File: src/rtl/rom_uart_loader.sv
// Boot loader: length-prefixed UART 8N1 image -> byte-lane ROM writes; core held in reset until success. Optional checksum: LOADER_CHECKSUM_EN.
// Latency: a ROM write issues the cycle after each received byte; DONE follows the last write by one cycle.
// Backpressure: none; the ROM port must accept one write per cycle, and bytes outside a load are dropped.
module rom_uart_loader #(
    parameter int          CLKS_PER_BIT = 434,
    parameter int          ROM_DEPTH    = 16384,
    parameter logic [31:0] BASE_ADDR    = 32'h0000_0000,
    parameter int          TIMEOUT_CLKS = 5000000
) (
    input  logic        clk,
    input  logic        rst_n,
    input  logic        uart_rx_i,
    input  logic        load_req_i,
    output logic        w_en_o,
    output logic [31:0] w_addr_o,
    output logic [31:0] w_data_o,
    output logic [3:0]  w_sel_o,
    output logic        busy_o,
    output logic        done_o,
    output logic        err_o,
    output logic        cpu_rst_n_o
);
    localparam int               CNT_W     = $clog2(CLKS_PER_BIT);
    localparam logic [CNT_W-1:0] BIT_END   = CNT_W'(CLKS_PER_BIT - 1);
    localparam logic [CNT_W-1:0] HALF_END  = CNT_W'(CLKS_PER_BIT / 2 - 1);
    localparam logic [32:0]      MAX_BYTES = 33'(ROM_DEPTH) << 2;
    localparam logic [31:0]      TMO_END   = 32'(TIMEOUT_CLKS - 1);

    typedef enum logic [1:0] {RX_IDLE, RX_START, RX_DATA, RX_STOP} rx_state_t;

    rx_state_t        rx_state;
    logic             rx_meta;
    logic             rx_sync;
    logic [CNT_W-1:0] clk_cnt;
    logic [2:0]       bit_idx;
    logic [7:0]       rx_shift;
    logic             byte_valid;
    logic             framing_err;

    always_ff @(posedge clk) begin
        if (!rst_n) begin
            rx_meta     <= 1'b1;
            rx_sync     <= 1'b1;
            rx_state    <= RX_IDLE;
            clk_cnt     <= '0;
            bit_idx     <= '0;
            rx_shift    <= '0;
            byte_valid  <= 1'b0;
            framing_err <= 1'b0;
        end else begin
            rx_meta     <= uart_rx_i;
            rx_sync     <= rx_meta;
            byte_valid  <= 1'b0;
            framing_err <= 1'b0;
            case (rx_state)
                RX_IDLE: begin
                    clk_cnt <= '0;
                    if (!rx_sync) rx_state <= RX_START;
                end
                RX_START: begin
                    if (clk_cnt == HALF_END) begin
                        clk_cnt  <= '0;
                        bit_idx  <= '0;
                        rx_state <= rx_sync ? RX_IDLE : RX_DATA;
                    end else begin
                        clk_cnt <= clk_cnt + 1'b1;
                    end
                end
                RX_DATA: begin
                    if (clk_cnt == BIT_END) begin
                        clk_cnt  <= '0;
                        rx_shift <= {rx_sync, rx_shift[7:1]};
                        bit_idx  <= bit_idx + 1'b1;
                        if (bit_idx == 3'd7) rx_state <= RX_STOP;
                    end else begin
                        clk_cnt <= clk_cnt + 1'b1;
                    end
                end
                RX_STOP: begin
                    if (clk_cnt == BIT_END) begin
                        clk_cnt     <= '0;
                        rx_state    <= RX_IDLE;
                        byte_valid  <= rx_sync;
                        framing_err <= !rx_sync;
                    end else begin
                        clk_cnt <= clk_cnt + 1'b1;
                    end
                end
                default: rx_state <= RX_IDLE;
            endcase
        end
    end

    typedef enum logic [2:0] {
        S_IDLE,
        S_LEN,
        S_DATA,
`ifdef LOADER_CHECKSUM_EN
        S_CHK,
`endif
        S_DONE,
        S_ERR
    } state_t;

    state_t      state;
    logic [31:0] len;
    logic [1:0]  len_idx;
    logic [31:0] byte_cnt;
    logic [31:0] tmo_cnt;
    logic [31:0] len_next;
    logic        abort;
`ifdef LOADER_CHECKSUM_EN
    logic [7:0]  sum;
`endif

    assign len_next = {rx_shift, len[31:8]};
    // A byte arriving on the expiry cycle takes precedence over the timeout.
    assign abort    = framing_err || (!byte_valid && tmo_cnt == TMO_END);

    always_ff @(posedge clk) begin
        if (!rst_n) begin
            state       <= S_IDLE;
            len         <= '0;
            len_idx     <= '0;
            byte_cnt    <= '0;
            tmo_cnt     <= '0;
            w_en_o      <= 1'b0;
            w_addr_o    <= '0;
            w_data_o    <= '0;
            w_sel_o     <= '0;
            busy_o      <= 1'b0;
            done_o      <= 1'b0;
            err_o       <= 1'b0;
            cpu_rst_n_o <= 1'b0;
`ifdef LOADER_CHECKSUM_EN
            sum         <= '0;
`endif
        end else begin
            w_en_o  <= 1'b0;
            w_sel_o <= '0;
            // Count starts at 1 on a byte so expiry lands TIMEOUT_CLKS after the byte_valid cycle.
            if (busy_o) tmo_cnt <= byte_valid ? 32'd1 : tmo_cnt + 32'd1;
            case (state)
                S_LEN: begin
                    if (abort) begin
                        state <= S_ERR; busy_o <= 1'b0; err_o <= 1'b1;
                    end else if (byte_valid) begin
                        len     <= len_next;
                        len_idx <= len_idx + 2'd1;
                        if (len_idx == 2'd3) begin
                            if (len_next == 32'd0) begin
`ifdef LOADER_CHECKSUM_EN
                                state <= S_CHK;
`else
                                state <= S_DONE; busy_o <= 1'b0; done_o <= 1'b1; cpu_rst_n_o <= 1'b1;
`endif
                            end else if ({1'b0, len_next} > MAX_BYTES) begin
                                state <= S_ERR; busy_o <= 1'b0; err_o <= 1'b1;
                            end else begin
                                state <= S_DATA;
                            end
                        end
                    end
                end
                S_DATA: begin
                    if (byte_cnt == len) begin
`ifdef LOADER_CHECKSUM_EN
                        state <= S_CHK;
`else
                        state <= S_DONE; busy_o <= 1'b0; done_o <= 1'b1; cpu_rst_n_o <= 1'b1;
`endif
                    end else if (abort) begin
                        state <= S_ERR; busy_o <= 1'b0; err_o <= 1'b1;
                    end else if (byte_valid) begin
                        w_en_o   <= 1'b1;
                        w_addr_o <= BASE_ADDR + {byte_cnt[31:2], 2'b00};
                        w_sel_o  <= 4'b0001 << byte_cnt[1:0];
                        w_data_o <= {4{rx_shift}};
                        byte_cnt <= byte_cnt + 32'd1;
`ifdef LOADER_CHECKSUM_EN
                        sum      <= sum + rx_shift;
`endif
                    end
                end
`ifdef LOADER_CHECKSUM_EN
                S_CHK: begin
                    if (abort || (byte_valid && rx_shift != sum)) begin
                        state <= S_ERR; busy_o <= 1'b0; err_o <= 1'b1;
                    end else if (byte_valid) begin
                        state <= S_DONE; busy_o <= 1'b0; done_o <= 1'b1; cpu_rst_n_o <= 1'b1;
                    end
                end
`endif
                default: begin
                    if (load_req_i) begin
                        state       <= S_LEN;
                        len         <= '0;
                        len_idx     <= '0;
                        byte_cnt    <= '0;
                        tmo_cnt     <= '0;
                        busy_o      <= 1'b1;
                        done_o      <= 1'b0;
                        err_o       <= 1'b0;
                        cpu_rst_n_o <= 1'b0;
`ifdef LOADER_CHECKSUM_EN
                        sum         <= '0;
`endif
                    end
                end
            endcase
        end
    end
endmodule

File: config.mk
export PLATFORM = ihp-sg13g2
export DESIGN_NAME = rom_uart_loader
export DESIGN_NICKNAME = d
export VERILOG_FILES = /design/src/rtl/rom_uart_loader.sv
export SDC_FILE = /design/constraint.sdc
export NUM_CORES = 1
export LEC_CHECK = 0
export ABC_AREA = 1
export ABC_CLOCK_PERIOD_IN_PS = 1800
export BUFFER_PORTS_ARGS = -buffer_cell sg13g2_buf_2
export CAP_MARGIN = 20
export CORE_ASPECT_RATIO = 1.2
export CORE_UTILIZATION = 55
export DETAILED_ROUTE_END_ITERATION = 10
export PLACE_DENSITY = 0.86
export SLEW_MARGIN = 20
export SYNTH_ARGS = -nofsm -noshare
export SYNTH_HDL_FRONTEND = slang
export SYNTH_SLANG_ARGS = --single-unit
File: constraint.sdc
create_clock -name clk -period 1.8 [get_ports clk]
set_input_delay 0.09 -clock clk [delete_from_list [all_inputs] [get_ports clk]]
set_output_delay 0.09 -clock clk [all_outputs]
set_load 0.1 [all_outputs]
==> summary.txt, run 1 <==
Outcome
  – Status: finished with violations
  – Failing checks: max-fanout violations

Synth
  – Number of warnings issued by yosys: 1
  – Sequential area share after synthesis: between 50% and 60%
  – Cells after Synth: 1,021
  – Netlist area before placement: 15,700 um^2
  – Synthesized flop and latch total: about 170
  – Distinct cells, synth: 31
  – Synthesized area per cell: 15.4 um^2

Global routing
  – Global route total overflow: 0
  – Metal4 usage: less than 1%
  – Largest net degree at the start of global routing: 17
  – Metal3 Use GR: 14.4%
  – Number of antenna violations at the first check in global routing: 0
  – Global-route wire length before repair: 48.3 mm
  – Metal2 routing resource usage after global routing: 26.3%
  – Total global-route track usage: 9.85%
  – Top Usage Layer GRT: Metal2
  – Vias in the first global route: 7,513

Clock network
  – Number of CTS-inserted buffers: 49
  – TritonCTS clock tree: built
  – Clock slew at reported path FFs: approximately 30 ps
  – Maximum root-to-sink buffer count: 3
  – Clock latency of the later-clocked register in the worst-skew pair: 380 ps
  – Number of levels the H-tree was split into: 5
  – Total number of clock tree sinks: 173
  – Clock root buffer master: sg13g2_buf_8

Die
  – Top-Level Pins: 77
  – Chip height: between 200 and 250 um
  – Horiz. Die Dim: 189 um
  – Core region area: about 28,000 um^2
  – Die Outline Area: 41,600 um^2
  – Initial core utilization: 56.3%
  – Floorplan row count: 48
  – Number of tapcells: 0

Critical path
  – Critical path data arrival time: about 2000 ps
  – Kind of capture point of the worst setup path: register
  – Largest driver fanout on the critical path: 5
  – Required time reported for the critical path endpoint: roughly 2100 ps
  – Startpoint type of the worst setup path: register
  – Critical setup path kind: reg2reg

Detailed routing
  – Via count: 7,793
  – Ratio of routed vias to standard cells: approximately 5.7
  – Sum of routed wire length over all layers: 31.0 mm
  – Number of iterations in the first detailed-routing pass: 6
  – Average wire length per cell after detail routing: 22.8 um
  – Antenna-violating nets left: 0
  – Initial DRC Count: 500
  – DR DRC count: 0

STA
  – Slew Limit Headroom: 86.0%
  – Setup repair after global routing missed its margin: yes
  – Final number of setup-violating endpoints: 0
  – Final critical-path share of the clock period: between 90% and 100%
  – Post-route worst setup slack: 66.2 ps
  – Post-Route Skew: 19.8 ps
  – Setup TNS: 0 ps
  – Worst hold-check slack: 51.7 ps
  – Pins Over Slew Limit: 0
  – Final Critical Period: 1730 ps
  – Fmax: 577 MHz
  – Final Hold Fails: 0
  – Max-fanout violation count: 1
  – Slew at the pin with the worst max-slew slack: 352 ps

Place
  – Placed Area: 17,600 um^2
  – Post-placement setup slack: ~7.7 ps
  – Number of placed instances with taps included: 1,273
  – Final weighted congestion in routability-driven placement: 0.568
  – Placed wire-length estimate after detailed placement: 23.4 mm
  – Total of buffers placed on input and output ports: 74

Power and ir drop
  – Worst supply voltage drop on vdd: roughly 10 mV
  – Static Leakage: ~0.64 uW
  – Power density relative to cell area: ~600 nW/um^2

Flow run
  – MaxCap Viol Count: 0

Min path
  – Worst min-delay path category: in2reg

Final layout
  – # diodes: 0
  – Growth of design area from synthesis to finish: 24.6%
  – Cell area after layout: 19,600 um^2
  – Final instance count without filler cells: between 1k and 1.5k
  – Fill cell total of the finished layout: 1,250
  – Share of final-layout standard cells stronger than drive strength 1: 15.1%
  – Number of nets in the layout: 1,353
cell type report:
class                   count  area, um^2  share of cell area [%]
repair buffers            182        1600                    8.17
clock inverters            13        70.8                   0.362
flip-flops and latches    173        8500                    43.5
multi-input cells         643        5920                    30.2
tie cells                 175        1270                    6.49
inverters                 125         697                    3.56
clock buffers              49        1500                    7.69
per-stage QoR:
step                      util, %  power (uW)
after global routing         70.2       12100
final                        70.2       11700
after global placement       63.2        7750
after detailed placement     63.2        7790
after CTS                    69.0       11700
after floorplan                 -        7290
metal layers:
| metal | up-vias | wire, um |
|---|---|---|
| Metal3 | 304 | 12900 |
| Metal4 | 11 | 1790 |
| Metal5 | - | 53 |
| Metal1 | 4011 | - |
| Metal2 | 3467 | 16200 |
layout by cell type (no fill, tap or decap), types with 45 or more instances in the layout:
| cell | synthesis | routed |
|---|---|---|
| sg13g2_nor3_1 | 76 | 72 |
| sg13g2_buf_1 | 62 | 85 |
| sg13g2_a21oi_1 | 70 | 70 |
| sg13g2_buf_2 | 10 | 84 |
| sg13g2_tiehi | 1 | 173 |
| sg13g2_nand2_1 | 87 | 84 |
| sg13g2_a22oi_1 | 45 | 45 |
| sg13g2_nor2_1 | 139 | 135 |
| sg13g2_inv_1 | 124 | 129 |
| sg13g2_o21ai_1 | 70 | 70 |
| sg13g2_dfrbpq_1 | 173 | 157 |
path summary, 6_finish.rpt:
check                                  from      endpoint  slack, ps  cells after the start
worst max-delay path            byte_cnt[1]  byte_cnt[31]         70                     15
worst min-delay path             load_req_i        busy_o         50                      5
worst max register to register  byte_cnt[1]  byte_cnt[31]         70                     15
worst min register to register      rx_meta       rx_sync        260                      1
critical path, cell delays in order, from the launching register on:
cell and delay [ps]:
sg13g2_dfrbpq_2 210, sg13g2_nand2_2 70, sg13g2_nor3_2 150, sg13g2_inv_2 60
sg13g2_nor2_2 90, sg13g2_nand3_1 140, sg13g2_nor2_2 100, sg13g2_nand3_1 110
sg13g2_nor2_2 90, sg13g2_nand3_1 100, sg13g2_buf_4 110, sg13g2_nor3_2 150
sg13g2_nand2_2 90, sg13g2_nor2_2 60, sg13g2_nor2_2 30, sg13g2_nor2_2 40
cell families (layout without fill, tap and decap cells):
| kind of cell | Yosys count | in the layout | share of synthesized area [%] |
|---|---|---|---|
| compound gates | 193 | 193 | 11.9 |
| flops | 173 | 173 | 54.0 |
| xor+xnor | 23 | 23 | 2.13 |
| other cells | 2 | 175 | 0.0925 |
| buf+inv | 203 | 369 | 8.66 |
| simple gates | 427 | 427 | 23.2 |
what timing repair did:
item,4_1_cts,5_1_grt
setup endpoints to repair,1,105
endpoints found under the hold margin,8,0
setup buffers,0,23
hold buffers,2,0
pin swaps,0,20
gates resized for setup,1,47
flip-flops by register name (all words and copies together) (netlist names), 2 cells and up:
name      flops
byte_cnt     32
len          32
tmo_cnt      32
w_addr_o     30
clk_cnt       9
rx_shift      8
w_data_o      8
w_sel_o       4
bit_idx       3
state         3
len_idx       2
rx_state      2
cell usage after synthesis (all sizes together):
master  instances  area share [%]
a221oi          6            0.55
nand3          29             1.7
nand2b         12            0.69
buf            78             4.3
nor2b          16            0.92
a21oi          70             4.0
nand4          20             1.4
and3            3            0.24
inv           125             4.3
xor2           14             1.3
a22oi          45             3.1
tielo           1           0.046
nand2          90             4.2
xnor2           9            0.83
o21ai          70             4.0
nor3           86             5.4
and2            4            0.23
nand3b          2            0.16
nor2          149             7.1
nor4           16             1.1
dfrbpq        173              54
tiehi           1           0.046
a21o            2            0.16
power by group:
part / total, uW / internal [uW] / switching (uW)
combinational: 2190 / 487 / 1700
sequential: 5640 / 5530 / 110
clock: 3910 / 2660 / 1260
(Power assumes the default switching activity.)
==> run 2, diff against run 1 <==
--- a/config.mk
+++ b/config.mk
@@ -8,11 +8,13 @@
 export ABC_AREA = 1
 export ABC_CLOCK_PERIOD_IN_PS = 1800
 export BUFFER_PORTS_ARGS = -buffer_cell sg13g2_buf_2
-export CAP_MARGIN = 20
+export CELL_PAD_IN_SITES_DETAIL_PLACEMENT = 1
+export CELL_PAD_IN_SITES_GLOBAL_PLACEMENT = 2
 export CORE_ASPECT_RATIO = 1.2
-export CORE_UTILIZATION = 55
+export CORE_UTILIZATION = 39
 export DETAILED_ROUTE_END_ITERATION = 10
-export PLACE_DENSITY = 0.86
+export GPL_TIMING_DRIVEN = 0
+export PLACE_DENSITY = 0.9
 export SLEW_MARGIN = 20
 export SYNTH_ARGS = -nofsm -noshare
 export SYNTH_HDL_FRONTEND = slang
==> run 2 against run 1 <==
The run still ends with max-fanout violations unresolved. Global-route usage is 1.2 points lower. Core utilization is 18 points lower. First-iteration DRC count down 22%. Critical endpoint unchanged.
==> summary.txt, run 2 (synthesized netlist as in run 1, its figures left out) <==
Final layout
  – Number of nets in the layout: 1,421
  – Share of final-layout standard cells stronger than drive strength 1: 20.2%
  – Most common library cell in the layout ignoring fill and taps: sg13g2_tiehi
  – Cell area after layout: 20,600 um^2
  – Growth of design area from synthesis to finish: 31.1%
  – Highest-count cells in the layout ignoring fill and taps: sg13g2_tiehi, sg13g2_dfrbpq_1, sg13g2_buf_1, sg13g2_nor2_1, sg13g2_inv_1
  – # diodes: 0
  – Largest registers: byte_cnt: 32 flops, len: 32 flops, tmo_cnt: 32 flops

Detailed routing
  – Ratio of routed vias to standard cells: 5.47
  – Antenna-violating nets left: 0
  – Initial DRC Count: 391
  – DR DRC count: 0
  – Via count: around 7.8k
  – Sum of routed wire length over all layers: around 37 mm
  – Number of iterations in the first detailed-routing pass: 4
  – Average wire length per cell after detail routing: 25.7 um

Critical path
  – Required time reported for the critical path endpoint: 2050 ps
  – Startpoint of the lowest-slack register-to-register path: byte_cnt[1]
  – Largest driver fanout on the critical path: 6
  – Number of cells on the worst reg-to-reg path: 15
  – Critical path data arrival time: ~2000 ps
  – FF-to-FF setup slack: 50 ps
  – Kind of capture point of the worst setup path: register
  – Endpoint of the most critical register-to-register path: byte_cnt[31]
  – Startpoint type of the worst setup path: register
  – Critical setup path kind: reg2reg

Clock network
  – Number of CTS-inserted buffers: 49
  – Clock latency of the later-clocked register in the worst-skew pair: 380 ps
  – Maximum root-to-sink buffer count: 3
  – Clock slew at reported path FFs: 30 ps
  – Total number of clock tree sinks: 173
  – TritonCTS clock tree: built
  – Clock root buffer master: sg13g2_buf_8
  – Number of levels the H-tree was split into: 5

STA
  – Setup TNS: 0 ps
  – Max-fanout violation count: 1
  – Final critical-path share of the clock period: 97.1%
  – Slew Limit Headroom: between 80 and 90%
  – Slew at the pin with the worst max-slew slack: between 400 and 500 ps
  – Post-Route Skew: 8.61 ps
  – Final Critical Period: 1750 ps
  – Pins Over Slew Limit: 0
  – Final Hold Fails: 0
  – Setup repair after global routing missed its margin: yes
  – Final number of setup-violating endpoints: 0
  – Post-route worst setup slack: 52.5 ps
  – Fmax: ~570 MHz

Global routing
  – Largest net degree at the start of global routing: 17
  – Global-route wire length before repair: roughly 56 mm
  – Total global-route track usage: 8.67%
  – Global route total overflow: 0
  – Vias in the first global route: 8,127
  – Number of antenna violations at the first check in global routing: 0

Flow run
  – MaxCap Viol Count: 0

Place
  – Post-placement setup slack: -624 ps
  – Placed Area: 17,900 um^2
  – Final weighted congestion in routability-driven placement: 0.530
  – Total of buffers placed on input and output ports: 73
  – Placed wire-length estimate after detailed placement: 27.7 mm

Die
  – Floorplan row count: 57
  – Number of tapcells: 0
  – Initial core utilization: 39.8%
  – Top-Level Pins: 77
  – Die Outline Area: 55,600 um^2
  – Core region area: 39,400 um^2
  – Horiz. Die Dim: 218 um
  – Chip height: approximately 250 um

Min path
  – Worst min-delay path category: in2reg
  – Hold path startpoint: load_req_i
  – Endpoint with the worst hold slack: tmo_cnt[31]
  – Worst hold path stage count: 6

Power and ir drop
  – Static Leakage: 1.15 uW
  – Power density relative to cell area: roughly 590 nW/um^2
  – Worst supply voltage drop on vdd: 7.68 mV

Outcome
  – Status: finished with violations
  – Failing checks: max-fanout violations
run 2: changes by cell type in the layout (fill, tap and decap cells not counted), moves of 9 or more:
cell	previous run	this run
sg13g2_dfrbpq_2	16	31
sg13g2_inv_2	9	19
sg13g2_nand2_2	6	15
sg13g2_nor3_1	72	60
sg13g2_nand2_1	84	75
sg13g2_buf_1	85	133
sg13g2_inv_1	129	115
sg13g2_dfrbpq_1	157	142
sg13g2_buf_8	36	51
sg13g2_nor3_2	14	26
run 2: worst max path at each step:
stage	slack, ps	startpoint	to	cells past startpoint
CTS	1	tmo_cnt[8]	len[26]	15
finish	50	byte_cnt[1]	byte_cnt[31]	15
floorplan	180	busy_o	tmo_cnt[20]	14
global route	-80	byte_cnt[1]	byte_cnt[31]	15
global placement	-290	byte_cnt[3]	w_addr_o[31]	15
detailed placement	-620	byte_cnt[3]	byte_cnt[30]	18
run 2: metal layers:
layer   up-vias  track usage, %  wire length [um]  part of all wire [%]
Metal3       74            13.2             15600                    43
Metal4        0           0.150               533                   1.5
Metal1     4148               -                 -                     -
Metal2     3589            22.3             20600                    56
Metal5        -               0                 0                     0
run 2: metrics by stage:
step | utilization (%) | power [uW] | std cells | hold slack (ps)
floorplan | - | 7290 | 1194 | 187
global placement | 44.7 | 7810 | 1267 | 254
detailed placement | 45.4 | 7920 | 1302 | 267
CTS | 50.3 | 12000 | 1382 | 124
global route | 52.2 | 12600 | 1428 | 116
finish | 52.2 | 12200 | 1428 | 115
run 2: report_power, final:
part	total (uW)	switching [uW]	internal, uW
clock network	3950	1290	2660
registers	5640	104	5530
logic	2590	1880	706
run 2: cell type report:
| cell class | instances | area (um^2) |
|---|---|---|
| fill | 2733 | 18800 |
| sequential | 173 | 8530 |
| multi-input combinational | 643 | 6110 |
| timing repair buffer | 182 | 1700 |
| clock buffer | 49 | 1500 |
| tie | 175 | 1270 |
| inverter | 125 | 737 |
| buffer | 68 | 662 |
| clock inverter | 13 | 70.8 |
run 2: worst max-delay path: stages, from the launching register on:
cell and delay (ps):
sg13g2_dfrbpq_2 220, sg13g2_nand2_2 70, sg13g2_nor3_2 140, sg13g2_inv_2 50
sg13g2_nor2_2 70, sg13g2_nand3_1 150, sg13g2_nor2_2 100, sg13g2_nand3_1 150
sg13g2_nor2_2 100, sg13g2_nand3_1 100, sg13g2_buf_4 100, sg13g2_nor3_2 110
sg13g2_nand2_2 100, sg13g2_nor2_2 70, sg13g2_nor2_2 40, sg13g2_nor2_2 50
run 2: timing repair:
| action | 4_1_cts | 5_1_grt |
|---|---|---|
| endpoints found under the setup margin | 106 | 105 |
| pin swaps | 17 | 48 |
| setup buffers | 23 | 53 |
| hold endpoints to repair | 1 | 0 |
| hold buffers | 1 | 0 |
| gates cloned | 0 | 0 |
| resized for setup | 59 | 102 |
